==> src/rtl/button_encoder_4to2_pkg.sv <==
// Shared definitions for the button encoder and its companion 2-to-4 digit decoder.
package button_encoder_4to2_pkg;

  typedef enum logic [1:0] {
    IDLE     = 2'd0,
    DEBOUNCE = 2'd1,
    HOLD     = 2'd2,
    RELEASE  = 2'd3
  } state_t;

  localparam logic [1:0] CODE_BTN0 = 2'b00;
  localparam logic [1:0] CODE_BTN1 = 2'b01;
  localparam logic [1:0] CODE_BTN2 = 2'b10;
  localparam logic [1:0] CODE_BTN3 = 2'b11;

endpackage

==> src/rtl/button_encoder_4to2_sync_2ff.sv <==
// Two-flop synchroniser bringing asynchronous lines into the clk domain.
module sync_2ff #(
  parameter int WIDTH = 1
) (
  input  logic             clk,
  input  logic             reset,
  input  logic [WIDTH-1:0] d,
  output logic [WIDTH-1:0] q
);

  logic [WIDTH-1:0] meta;

  always_ff @(posedge clk) begin
    if (reset) begin
      meta <= '0;
      q    <= '0;
    end else begin
      meta <= d;
      q    <= meta;
    end
  end

endmodule

==> src/rtl/button_encoder_4to2.sv <==
// Debounced priority encoder for four buttons; one valid/ready event per press.
module button_encoder_4to2
  import button_encoder_4to2_pkg::*;
#(
  parameter int DEBOUNCE_CYCLES = 16
) (
  input  logic       clk,
  input  logic       reset,
  input  logic [3:0] btn,
  input  logic       ready,
  output logic       valid,
  output logic [1:0] code,
  output logic       multi
);

  localparam int CNT_W = $clog2(DEBOUNCE_CYCLES + 1);
  localparam logic [CNT_W-1:0] CNT_MAX = CNT_W'(DEBOUNCE_CYCLES);
  localparam logic [CNT_W-1:0] CNT_ONE = CNT_W'(1);

  function automatic logic [1:0] enc(input logic [3:0] p);
    logic [1:0] c;
    c = CODE_BTN0;
    if (p[1]) c = CODE_BTN1;
    if (p[2]) c = CODE_BTN2;
    if (p[3]) c = CODE_BTN3;
    return c;
  endfunction

  function automatic logic is_multi(input logic [3:0] p);
    logic [2:0] n;
    n = '0;
    for (int i = 0; i < 4; i++) n = n + {2'b00, p[i]};
    return n > 3'd1;
  endfunction

  logic [3:0]       s;
  state_t           state, state_nx;
  logic [CNT_W-1:0] cnt, cnt_nx;
  logic [3:0]       pat, pat_nx;
  logic             valid_nx, multi_nx;
  logic [1:0]       code_nx;

  sync_2ff #(.WIDTH(4)) u_sync (
    .clk   (clk),
    .reset (reset),
    .d     (btn),
    .q     (s)
  );

  always_ff @(posedge clk) begin
    if (reset) begin
      state <= IDLE;
      cnt   <= '0;
      pat   <= '0;
      valid <= 1'b0;
      code  <= CODE_BTN0;
      multi <= 1'b0;
    end else begin
      state <= state_nx;
      cnt   <= cnt_nx;
      pat   <= pat_nx;
      valid <= valid_nx;
      code  <= code_nx;
      multi <= multi_nx;
    end
  end

  always_comb begin
    state_nx = state;
    cnt_nx   = cnt;
    pat_nx   = pat;
    valid_nx = valid;
    code_nx  = code;
    multi_nx = multi;
    unique case (state)
      IDLE: begin
        if (s != 4'b0000) begin
          pat_nx   = s;
          cnt_nx   = CNT_ONE;
          state_nx = DEBOUNCE;
        end
      end
      DEBOUNCE: begin
        if (s == 4'b0000) begin
          state_nx = IDLE;
        end else if (s != pat) begin
          // A different chord restarts the stability window.
          pat_nx = s;
          cnt_nx = CNT_ONE;
        end else if (cnt == CNT_MAX) begin
          valid_nx = 1'b1;
          code_nx  = enc(pat);
          multi_nx = is_multi(pat);
          state_nx = HOLD;
        end else begin
          cnt_nx = cnt + CNT_ONE;
        end
      end
      HOLD: begin
        if (ready) begin
          valid_nx = 1'b0;
          cnt_nx   = '0;
          state_nx = RELEASE;
        end
      end
      RELEASE: begin
        // Any activity restarts the release window so a held press cannot re-fire.
        if (s != 4'b0000) begin
          cnt_nx = '0;
        end else if (cnt == CNT_MAX) begin
          cnt_nx   = '0;
          state_nx = IDLE;
        end else begin
          cnt_nx = cnt + CNT_ONE;
        end
      end
      default: state_nx = IDLE;
    endcase
  end

endmodule
==> config.mk <==
export PLATFORM = ihp-sg13g2
export DESIGN_NAME = button_encoder_4to2
export DESIGN_NICKNAME = d
export VERILOG_FILES = /design/src/rtl/button_encoder_4to2_pkg.sv /design/src/rtl/button_encoder_4to2_sync_2ff.sv /design/src/rtl/button_encoder_4to2.sv
export SDC_FILE = /design/constraint.sdc
export NUM_CORES = 1
export LEC_CHECK = 0
export ABC_AREA = 1
export BUFFER_PORTS_ARGS = -buffer_cell sg13g2_buf_1
export CORE_ASPECT_RATIO = 1.1
export CORE_MARGIN = 18
export CORE_UTILIZATION = 30
export DETAILED_ROUTE_END_ITERATION = 8
export PLACE_DENSITY = 0.56
export SETUP_SLACK_MARGIN = 0.2
export SLEW_MARGIN = 20
export SYNTH_ARGS = -nofsm -noshare
export SYNTH_HDL_FRONTEND = slang
export SYNTH_SLANG_ARGS = --single-unit
==> constraint.sdc <==
create_clock -name clk -period 2.5 [get_ports clk]
set_input_delay 0.5 -clock clk [delete_from_list [all_inputs] [get_ports clk]]
set_output_delay 0.5 -clock clk [all_outputs]
set_load 0.01 [all_outputs]
==> reports/qor.yml, run 1 <==
status: "completed"
dp_slack_ns: 1.21
globalRoute.busiestLayer: "Metal2"
finalWorstPathRequiredPeriod_ns: 1.10
final_antenna_net_count: 0
reg2regPathDepth: 8
max_freq_ghz: 0.908
finalSetupTns_ns: 0
setup-violations-final: 0
drt_pass1_iterations: 4
setup_slack_ns: 1.40
postCtsHoldBufs: 0
area_growth_pct: 13.6
dpl.hpwl_um: 2360
tightest_slew_ns: 0.207
synth_largest_area_cell: "dfrbpq_1"
max_cap_viol_count: 0
synth_common_cells: "39 x nand2_1, 23 x dfrbpq_1, 19 x nor2_1"
antenna_found_initial: 0
die-height_um: 126
grt_first_pass_wirelength_um: 5320
timing.rr.start: "pat[2]$_SDFFE_PP0P_"
row_count: 23
cts_tree: "done"
taps: 0
min_path_cells: 1
grt_max_degree: 9
ys_seq_area_share_pct: 50.7
holdCritStartpoint: "u_sync.meta[1]$_SDFF_PP0_"
yosys_register_bits: 23
syn_area_um2: 2220
use_metal4_pct: 0
synth.avg_cell_area_um2: 14.2
worstPathRequired_ns: 2.57
syn_inst: 157
cts_root_buffer: "buf_4"
grt_remaining_overflow: 0
finalCritPeriodShare_pct: 44.0
worst-r2r-setup-slack_ns: 1.40
gp_congestion: 0.467
dp_cells: 189
wire_per_inst_um: 15.9
drc_errors: 0
cts_setup_buffers: 0
critPathArrivalTime_ns: 1.17
yosys_warnings: 1
hold_viol_final: 0
hold-path-endpoint: "u_sync.q[1]$_SDFF_PP0_"
route.vias.total: 965
drv_slew: 0
use_metal3_pct: 4.94
synth.top_cell.area_share_pct: 50.7
clock_latency_ns: 0.20
clk_path_buf_depth: 2
start_kind: "flop"
cts_made_buffers: 5
rsz0062_at_grt: "no"
r2r-end: "code[1]$_SDFFE_PP0P_"
relSlewSlack_pct: 91.7
clkTransAtPathRegs_ns: 0.04
endpoint_kind: "flop"
peakVddDrop_uv: 2490
track_usage_pct: 3.24
htree_num_levels: 2
hp-class: "flop to flop"
dieArea_um2: 14900
drt_wl_total_um: 3100
vias_per_cell: 4.95
port_buffers: 10
skew_ns: 0.00963
drt-initial-drc-count: 40
cts.sinks: 23
cts_resized: 0
ys_top_cells_by_area: "dfrbpq_1 51%, nand2_1 13%, nor2_1 6.2%, a21oi_1 5.3%, inv_1 4.2%"
die_x_um: 118
fin_area_um2: 2530
p_leak_nw: 287
grt_pass1_vias: 1008
cp_max_fo: 6
core_region_area_um2: 7090
synth.distinct_cells: 21
layout-drive-gt1-share_pct: 7.69
use_metal2_pct: 8.49
initial_core_util_pct: 31.3
crit_type: "flop to flop"
cellPowerDensity_nw_per_um2: 350
synth_flop_cell: "dfrbpq_1"
diodes: 0
placed_cell_area_um2: 2450
drv_fanout: 0
pin_count: 11
fin_util_pct: 35.6
yosysMostFrequentCell: "nand2_1"
final_cells: 195
finalNetCount: 203
## layout by cell type, fill, tap and decap left out
cell type and instances:
nand2_2 4, xnor2_1 4, nand2_1 39, nand4_1 1
nand3_1 6, nand2b_1 5, inv_2 1, a21oi_1 13
nor3_1 2, nor2_2 4, buf_1 12, nor2b_1 9
o21ai_1 4, a21oi_2 1, tiehi 23, inv_1 18
nor2_1 19, nand3b_1 1, and2_1 1, dfrbpq_1 23
buf_4 5
## cell families after synthesis
logic type | share of synthesized area (%)
AND/OR/NAND/NOR | 33.3
flip-flops | 50.7
other | 0.327
AO/OA/AOI/OAI | 7.59
buffers and inverters | 5.47
XOR/XNOR | 2.61
## registers in the layout, indices dropped and copies added, names as in the netlist
signal and cells:
u_sync.q 4, u_sync.meta 4, valid 1, pat 4, multi 1, code 2, state 2, cnt 5
## per-stage QoR
step / power (W) / hold slack [ns]
6_report: 0.000885 / 0.259
3_5_place_dp: 0.000735 / 0.249
4_1_cts: 0.000895 / 0.261
5_1_grt: 0.000936 / 0.272
2_1_floorplan: 0.000700 / 0.246
3_3_place_gp: 0.000736 / 0.248
## power by group
part | internal (W) | switching, W
Combinational | 0.0000611 | 0.000102
Clock | 0.0000750 | 0.0000807
Sequential | 0.000543 | 0.0000233
## critical path, stage by stage (launching register included)
cell and delay [ns]:
dfrbpq_1 0.25, xnor2_1 0.12, nand2_1 0.11, nor2_2 0.12, nand2_2 0.08, nor2_2 0.13, inv_1 0.08, nand2_1 0.04
a21oi_1 0.05
## metal layers
layer | share of wire [%] | wire (um)
Metal2 | 56 | 1750
Metal3 | 42 | 1300
Metal4 | 1.6 | 49
Metal5 | 0 | 0
## cell type report
type	count	area, um^2
sequential	23	1130
inverter	18	99.8
timing repair buffer	12	87.1
tie	23	167
clock buffer	5	72.6
multi-input combinational	113	967
fill	491	4570
clock inverter	1	5.44
## how the worst max path moves through the flow
stage / depth (start not counted) / slack (ns) / from / endpoint
6_report: 8 / 1.40 / pat[2]$_SDFFE_PP0P_ / code[1]$_SDFFE_PP0P_
5_1_grt: 7 / 1.25 / pat[2]$_SDFFE_PP0P_ / multi$_SDFFE_PP0P_
4_1_cts: 8 / 1.37 / pat[2]$_SDFFE_PP0P_ / code[1]$_SDFFE_PP0P_
3_5_place_dp: 6 / 1.21 / reset / state[1]$_SDFFE_PP0P_
3_3_place_gp: 6 / 1.21 / reset / state[1]$_SDFFE_PP0P_
2_1_floorplan: 7 / 1.48 / ready / cnt[3]$_SDFFE_PP0P_
Note: power is estimated with default switching activity, not from simulation.
==> run 2: changes to the inputs <==
ABC_AREA = 0   (was 1)
PLACE_DENSITY = 0.58   (was 0.56)
clock period = 0.9 ns   (was 2.5 ns; I/O delays follow)
==> run 2 against run 1 <==
Effect of this change:
- the run now ends with setup timing unresolved
- sequential power grew to 2.5 times the previous value
- worst setup slack worse by 1.6 ns
- critical path type unchanged
- global-route usage is 0.63 points higher
==> reports/qor.yml, run 2 <==
track_usage_pct: 3.87  # +0.63 points
failed_checks: "setup timing"
synth.distinct_cells: 27  # +29%
clk_path_buf_depth: 2  # unchanged
finalNetCount: 227  # +12%
endpoint_kind: "flop"
ys_seq_area_share_pct: 51.6  # +0.93 points
relSlewSlack_pct: 91.9  # +0.12 points
antenna_found_initial: 0  # unchanged
fin_area_um2: 2960  # +17%
skew_ns: 0.00775  # -0.00188 ns
yosysMostFrequentCell: "dfrbpq_1"
multi_input_area_um2: 998  # +3.2%
drv_fanout: 0  # unchanged
final_common_cell: "buf_1"
pin_count: 11  # unchanged
setup-violations-final: 15  # +15
rsz0062_at_grt: "yes"
start_kind: "flop"
grt_pass1_vias: 1106  # +9.7%
peakVddDrop_uv: 4880  # +96%
dp_slack_ns: -0.210  # -1.42 ns
grt_first_pass_wirelength_um: 6340  # +19%
synth.top_cell.area_share_pct: 51.6  # +0.93 points
critPathArrivalTime_ns: 1.19  # +0.02 ns
clock_latency_ns: 0.20  # about the same
synth.avg_cell_area_um2: 16.7  # +18%
cts_root_buffer: "buf_4"
path_common_cell: "buf_2"
wire_per_inst_um: 17.2  # +8.4%
largest_register: "cnt"
syn_area_um2: 2180  # -1.8%
slowest_delay_ns: 0.20  # -0.05 ns
synth_largest_area_cell: "dfrbpq_1"
status: "complete, but fails checks"
dr_wl_metal4_um: 124  # +150%
cts_tree: "done"
yosys_warnings: 1  # unchanged
largest_reg_flops: 5  # unchanged
port_buffers: 10  # unchanged
p_leak_nw: 262  # -8.6%
crit_type: "flop to flop"
clkTransAtPathRegs_ns: 0.05  # about the same
placed_cell_area_um2: 2670  # +8.9%
mostFrequentLayoutCells: "53 x buf_1, 23 x tiehi, 16 x nor2b_1"
cp_max_fo: 3  # -3
vias_per_cell: 5.19  # +4.9%
wl_metal3_um: 1480  # +14%
initial_core_util_pct: 31.1  # -0.20 points
hp-class: "primary input to flop"
area_growth_pct: 35.4
drt-initial-drc-count: 41  # +2.5%
taps: 0  # unchanged
fin_util_pct: 42.2  # +6.6 points
die_x_um: 117  # -0.63%
dieArea_um2: 14700  # -1.3%
synth_common_cells: "23 x dfrbpq_1, 16 x nor2b_1, 10 x a21oi_1"
synth_flop_cell: "dfrbpq_1"
tightest_slew_ns: 0.204  # -0.00292 ns
dpl.hpwl_um: 2790  # +18%
hold_viol_final: 0  # unchanged
setup_slack_ns: -0.210  # -1.61 ns
syn_inst: 131  # -17%
diodes: 0  # unchanged
grt_max_degree: 9  # unchanged
max_freq_ghz: 0.901  # -0.79%
die-height_um: 125  # -0.65%
final_antenna_net_count: 0  # unchanged
register_area_um2: 1140  # +1.6%
yosys_register_bits: 23  # unchanged
cts_made_buffers: 5  # unchanged
drc_errors: 0  # unchanged
drt_wl_total_um: 3810  # +23%
wirelength_metal2_um: 2200  # +26%
row_count: 23  # unchanged
cellPowerDensity_nw_per_um2: 719  # +110%
route.vias.total: 1147  # +19%
htree_num_levels: 2  # unchanged
top_layer: "Metal4"
worstPathRequired_ns: 0.98  # -1.59 ns
path_cells: "buf_2 > nor4_2 > buf_2 > and3_1 > a21o_1 > a22oi_1 > o21ai_1"
finalWorstPathRequiredPeriod_ns: 1.11  # +0.00875 ns
layout-drive-gt1-share_pct: 18.1  # +10 points
max_cap_viol_count: 0  # unchanged
ys_top_cells_by_area: "dfrbpq_1 52%, nor2b_1 6.7%, a21oi_1 4.2%, nand3_1 2.9%, xnor2_1 2.7%"
critPathSlowestCell: "dfrbpq_2"
drt_pass1_iterations: 4  # unchanged
grt_remaining_overflow: 0  # unchanged
drv_slew: 0  # unchanged
gp_congestion: 0.468  # +0.13%
cts.sinks: 23  # unchanged
fill_cells: 461  # -6.1%
finalCritPeriodShare_pct: 123  # +79 points
core_region_area_um2: 7010  # -1.2%
run 2: layout make-up:
class / instances / area share [%]
Multi-Input combinational cell: 94 / 33.8
Inverter: 9 / 1.72
Timing Repair Buffer: 64 / 17.0
Clock buffer: 7 / 2.95
Tie cell: 23 / 5.65
Clock inverter: 1 / 0.184
Sequential cell: 23 / 38.7
run 2: power breakdown:
| group | internal, W | switching (W) |
|---|---|---|
| clock network | 0.000233 | 0.000233 |
| logic | 0.000113 | 0.000112 |
| registers | 0.00142 | 0.0000104 |
run 2: kinds of logic after synthesis:
family	count (synthesis)	share of synthesized area [%]
compound gates	26	12.5
other cells	1	0.333
xor+xnor	4	2.66
flops	23	51.6
simple gates	64	28.6
buf+inv	13	4.32
run 2: routing by layer:
layer | up-vias | global-route usage, %
Metal5 | - | 0
Metal4 | 0 | 0.0654
Metal3 | 31 | 5.27
Metal2 | 483 | 10.9
Metal1 | 633 | -
run 2: metrics by stage:
stage	total power (W)	setup TNS, ns	hold WS, ns	std cells
after floorplan	0.00158	-1.22	0.246	153
after global placement	0.00163	-1.87	0.248	196
after detailed placement	0.00164	-2.36	0.250	196
after CTS	0.00213	-2.39	0.123	219
after global routing	0.00221	-3.57	0.120	221
final	0.00212	-2.43	0.128	221
run 2: worst max-delay path: cells and delay by family (launching register included):
| family | cells | cell delay [ns] |
|---|---|---|
| and+or+nand+nor | 2 | 0.29 |
| DFF | 1 | 0.20 |
| AOI/OAI and AO/OA | 3 | 0.27 |
| buffers and inverters | 2 | 0.22 |
run 2: path summary, 6_finish.rpt:
kind	to	slack [ns]	start	cells after the start
hold / removal	u_sync.meta[0]$_SDFF_PP0_	0.13	btn[0]	2
hold reg to reg	u_sync.q[2]$_SDFF_PP0_	0.26	u_sync.meta[2]$_SDFF_PP0_	1
setup reg to reg	cnt[2]$_SDFFE_PP0P_	-0.21	u_sync.q[3]$_SDFF_PP0_	7
setup / recovery	cnt[2]$_SDFFE_PP0P_	-0.21	u_sync.q[3]$_SDFF_PP0_	7
run 2: repair_timing:
item	4_1_cts	5_1_grt
setup buffers	15	2
gates resized for setup	7	9
setup endpoints to repair	15	15
hold buffers	0	0
pin swaps	16	5
==> run 3: changes to the inputs <==
TNS_END_PERCENT = 30   (was not set)
==> run 3 against run 2 <==
Effect of this change:
- the flow still finishes with violations (setup timing)
- wire length shrank 3.0%
- final cell count shrank 3.6%
- highest routed layer is now Metal5
- largest power group unchanged
- clock skew down 0.0011 ns
- critical path type unchanged
==> reports/qor.yml, run 3 (synthesized netlist as in run 2, its figures left out) <==
taps: 0  # unchanged
drt_pass1_iterations: 4  # unchanged
path_cells: "xnor2_1 > and4_1 > buf_1 > a221oi_1 > buf_2 > nand2b_1 > a21oi_2"
hp-class: "primary input to flop"
dieArea_um2: 14700  # unchanged
setup-violations-final: 15  # unchanged
p_leak_nw: 267  # +1.7%
fin_util_pct: 40.7  # -1.4 points
worstPathRequired_ns: 0.97  # about the same
port_buffers: 10  # unchanged
clk_path_buf_depth: 2  # unchanged
grt_first_pass_wirelength_um: 6340  # +0.11%
max_cap_viol_count: 0  # unchanged
cp_max_fo: 4  # +1
pin_count: 11  # unchanged
grt_pass1_vias: 1141  # +3.2%
fill_cells: 460  # -0.22%
setup_slack_ns: -0.191  # +0.0189 ns
largest_register: "cnt"
vias_per_cell: 5.22  # +0.59%
cts.sinks: 23  # unchanged
die_x_um: 117  # unchanged
timing.rr.start: "u_sync.q[0]$_SDFF_PP0_"
dpl.hpwl_um: 2900  # +3.8%
worst-r2r-setup-slack_ns: -0.19  # +0.02 ns
antenna_found_initial: 0  # unchanged
reg2regPathDepth: 7  # unchanged
core_region_area_um2: 7010  # unchanged
wire_per_inst_um: 17.3  # +0.65%
initial_core_util_pct: 31.1  # unchanged
relSlewSlack_pct: 94.1  # +2.2 points
row_count: 23  # unchanged
slowest_delay_ns: 0.21  # about the same
endpoint_kind: "flop"
status: "complete, but fails checks"
finalCritPeriodShare_pct: 121  # -2.1 points
failed_checks: "setup timing"
route.vias.total: 1112  # -3.1%
drt-initial-drc-count: 44  # +7.3%
start_kind: "flop"
finalNetCount: 219  # -3.5%
cp-startpoint: "u_sync.q[0]$_SDFF_PP0_"
final_common_cell: "buf_1"
cp-endpoint: "pat[0]$_SDFFE_PP0P_"
finalWorstPathRequiredPeriod_ns: 1.09  # -0.0189 ns
rsz0062_at_grt: "yes"
cellPowerDensity_nw_per_um2: 734  # +2.1%
final_antenna_net_count: 0  # unchanged
area_growth_pct: 30.8
power.total_w: 0.00210  # -1.3%
drv_slew: 0  # unchanged
final_cells: 213  # -3.6%
tightest_slew_ns: 0.149  # -0.0554 ns
crit_type: "flop to flop"
layout-drive-gt1-share_pct: 15.5  # -2.6 points
drt_wl_total_um: 3700  # -3.0%
dp_cells: 201  # +2.6%
largest_reg_flops: 5  # unchanged
grt_remaining_overflow: 0  # unchanged
skew_ns: 0.00661  # -0.00114 ns
hold_viol_final: 0  # unchanged
max_freq_ghz: 0.917  # +1.7%
multi_input_area_um2: 971  # -2.7%
drv_fanout: 0  # unchanged
clock_latency_ns: 0.19  # about the same
register_area_um2: 1140  # -0.32%
critPathArrivalTime_ns: 1.16  # -0.03 ns
r2r-end: "pat[0]$_SDFFE_PP0P_"
htree_num_levels: 2  # unchanged
cts_made_buffers: 5  # unchanged
gp_congestion: 0.471  # +0.71%
mostFrequentLayoutCells: "45 x buf_1, 23 x tiehi, 15 x nor2b_1, 15 x dfrbpq_1, 12 x buf_2"
critPathSlowestCell: "dfrbpq_2"
clkTransAtPathRegs_ns: 0.04  # about the same
cts_tree: "done"
grt_max_degree: 9  # unchanged
die-height_um: 125  # unchanged
drc_errors: 0  # unchanged
track_usage_pct: 3.89  # +0.014 points
finalSetupTns_ns: -2.21  # +0.221 ns
cts_root_buffer: "buf_4"
peakVddDrop_uv: 6250  # +28%
diodes: 0  # unchanged
==> run 3: how the worst min path moves through the flow <==
stage	endpoint	slack (ns)	depth (start not counted)	start
2_1_floorplan	u_sync.q[3]$_SDFF_PP0_	0.25	1	u_sync.meta[3]$_SDFF_PP0_
3_3_place_gp	u_sync.q[3]$_SDFF_PP0_	0.25	1	u_sync.meta[3]$_SDFF_PP0_
3_5_place_dp	u_sync.q[1]$_SDFF_PP0_	0.25	1	u_sync.meta[1]$_SDFF_PP0_
4_1_cts	u_sync.meta[2]$_SDFF_PP0_	0.12	2	btn[2]
5_1_grt	u_sync.meta[2]$_SDFF_PP0_	0.12	2	btn[2]
6_report	u_sync.meta[2]$_SDFF_PP0_	0.13	2	btn[2]
==> run 3: layout make-up <==
class / count / area share, %
flip-flops and latches: 23 / 40.0
multi-input cells: 94 / 34.0
clock buffers: 7 / 3.05
repair buffers: 56 / 15.2
tie cells: 23 / 5.84
inverters: 9 / 1.72
clock inverters: 1 / 0.191
==> run 3: power by group <==
part           internal [W]  switching (W)  total (W)
Clock              0.000233       0.000221   0.000455
Sequential          0.00142      0.0000108    0.00143
Combinational      0.000102       0.000109   0.000211
Total               0.00176       0.000341    0.00210
==> run 3: worst max-delay path, delay by kind of cell, from the launching register on <==
family | cells | cell delay (ns)
AOI/OAI and AO/OA | 2 | 0.14
xor gates and xnor gates | 1 | 0.11
buffers and inverters | 2 | 0.19
DFF | 1 | 0.21
and+or+nand+nor | 2 | 0.32
==> run 3: metal layers <==
metal   vias up  track usage [%]  routed length [um]
Metal5        -                0                   9
Metal2      467             10.8                2070
Metal3       33             5.07                1420
Metal1      610                -                   -
Metal4        2            0.490                 190
==> run 3: timing repair <==
| action | 4_1_cts | 5_1_grt |
|---|---|---|
| hold buffers | 0 | 0 |
| cloned | 0 | 0 |
| setup buffers | 2 | 2 |
| gates resized for setup | 3 | 8 |
| setup endpoints to repair | 15 | 24 |
| pin swaps | 13 | 12 |
==> run 3: metrics by stage <==
| stage | hold slack, ns | instance area (um^2) | setup WS [ns] |
|---|---|---|---|
| 2_1_floorplan | 0.246 | 2360 | -0.227 |
| 3_3_place_gp | 0.248 | 2710 | -0.174 |
| 4_1_cts | 0.120 | 2820 | -0.168 |
| 3_5_place_dp | 0.249 | 2710 | -0.205 |
| 5_1_grt | 0.121 | 2860 | -0.272 |
| 6_report | 0.129 | 2860 | -0.191 |
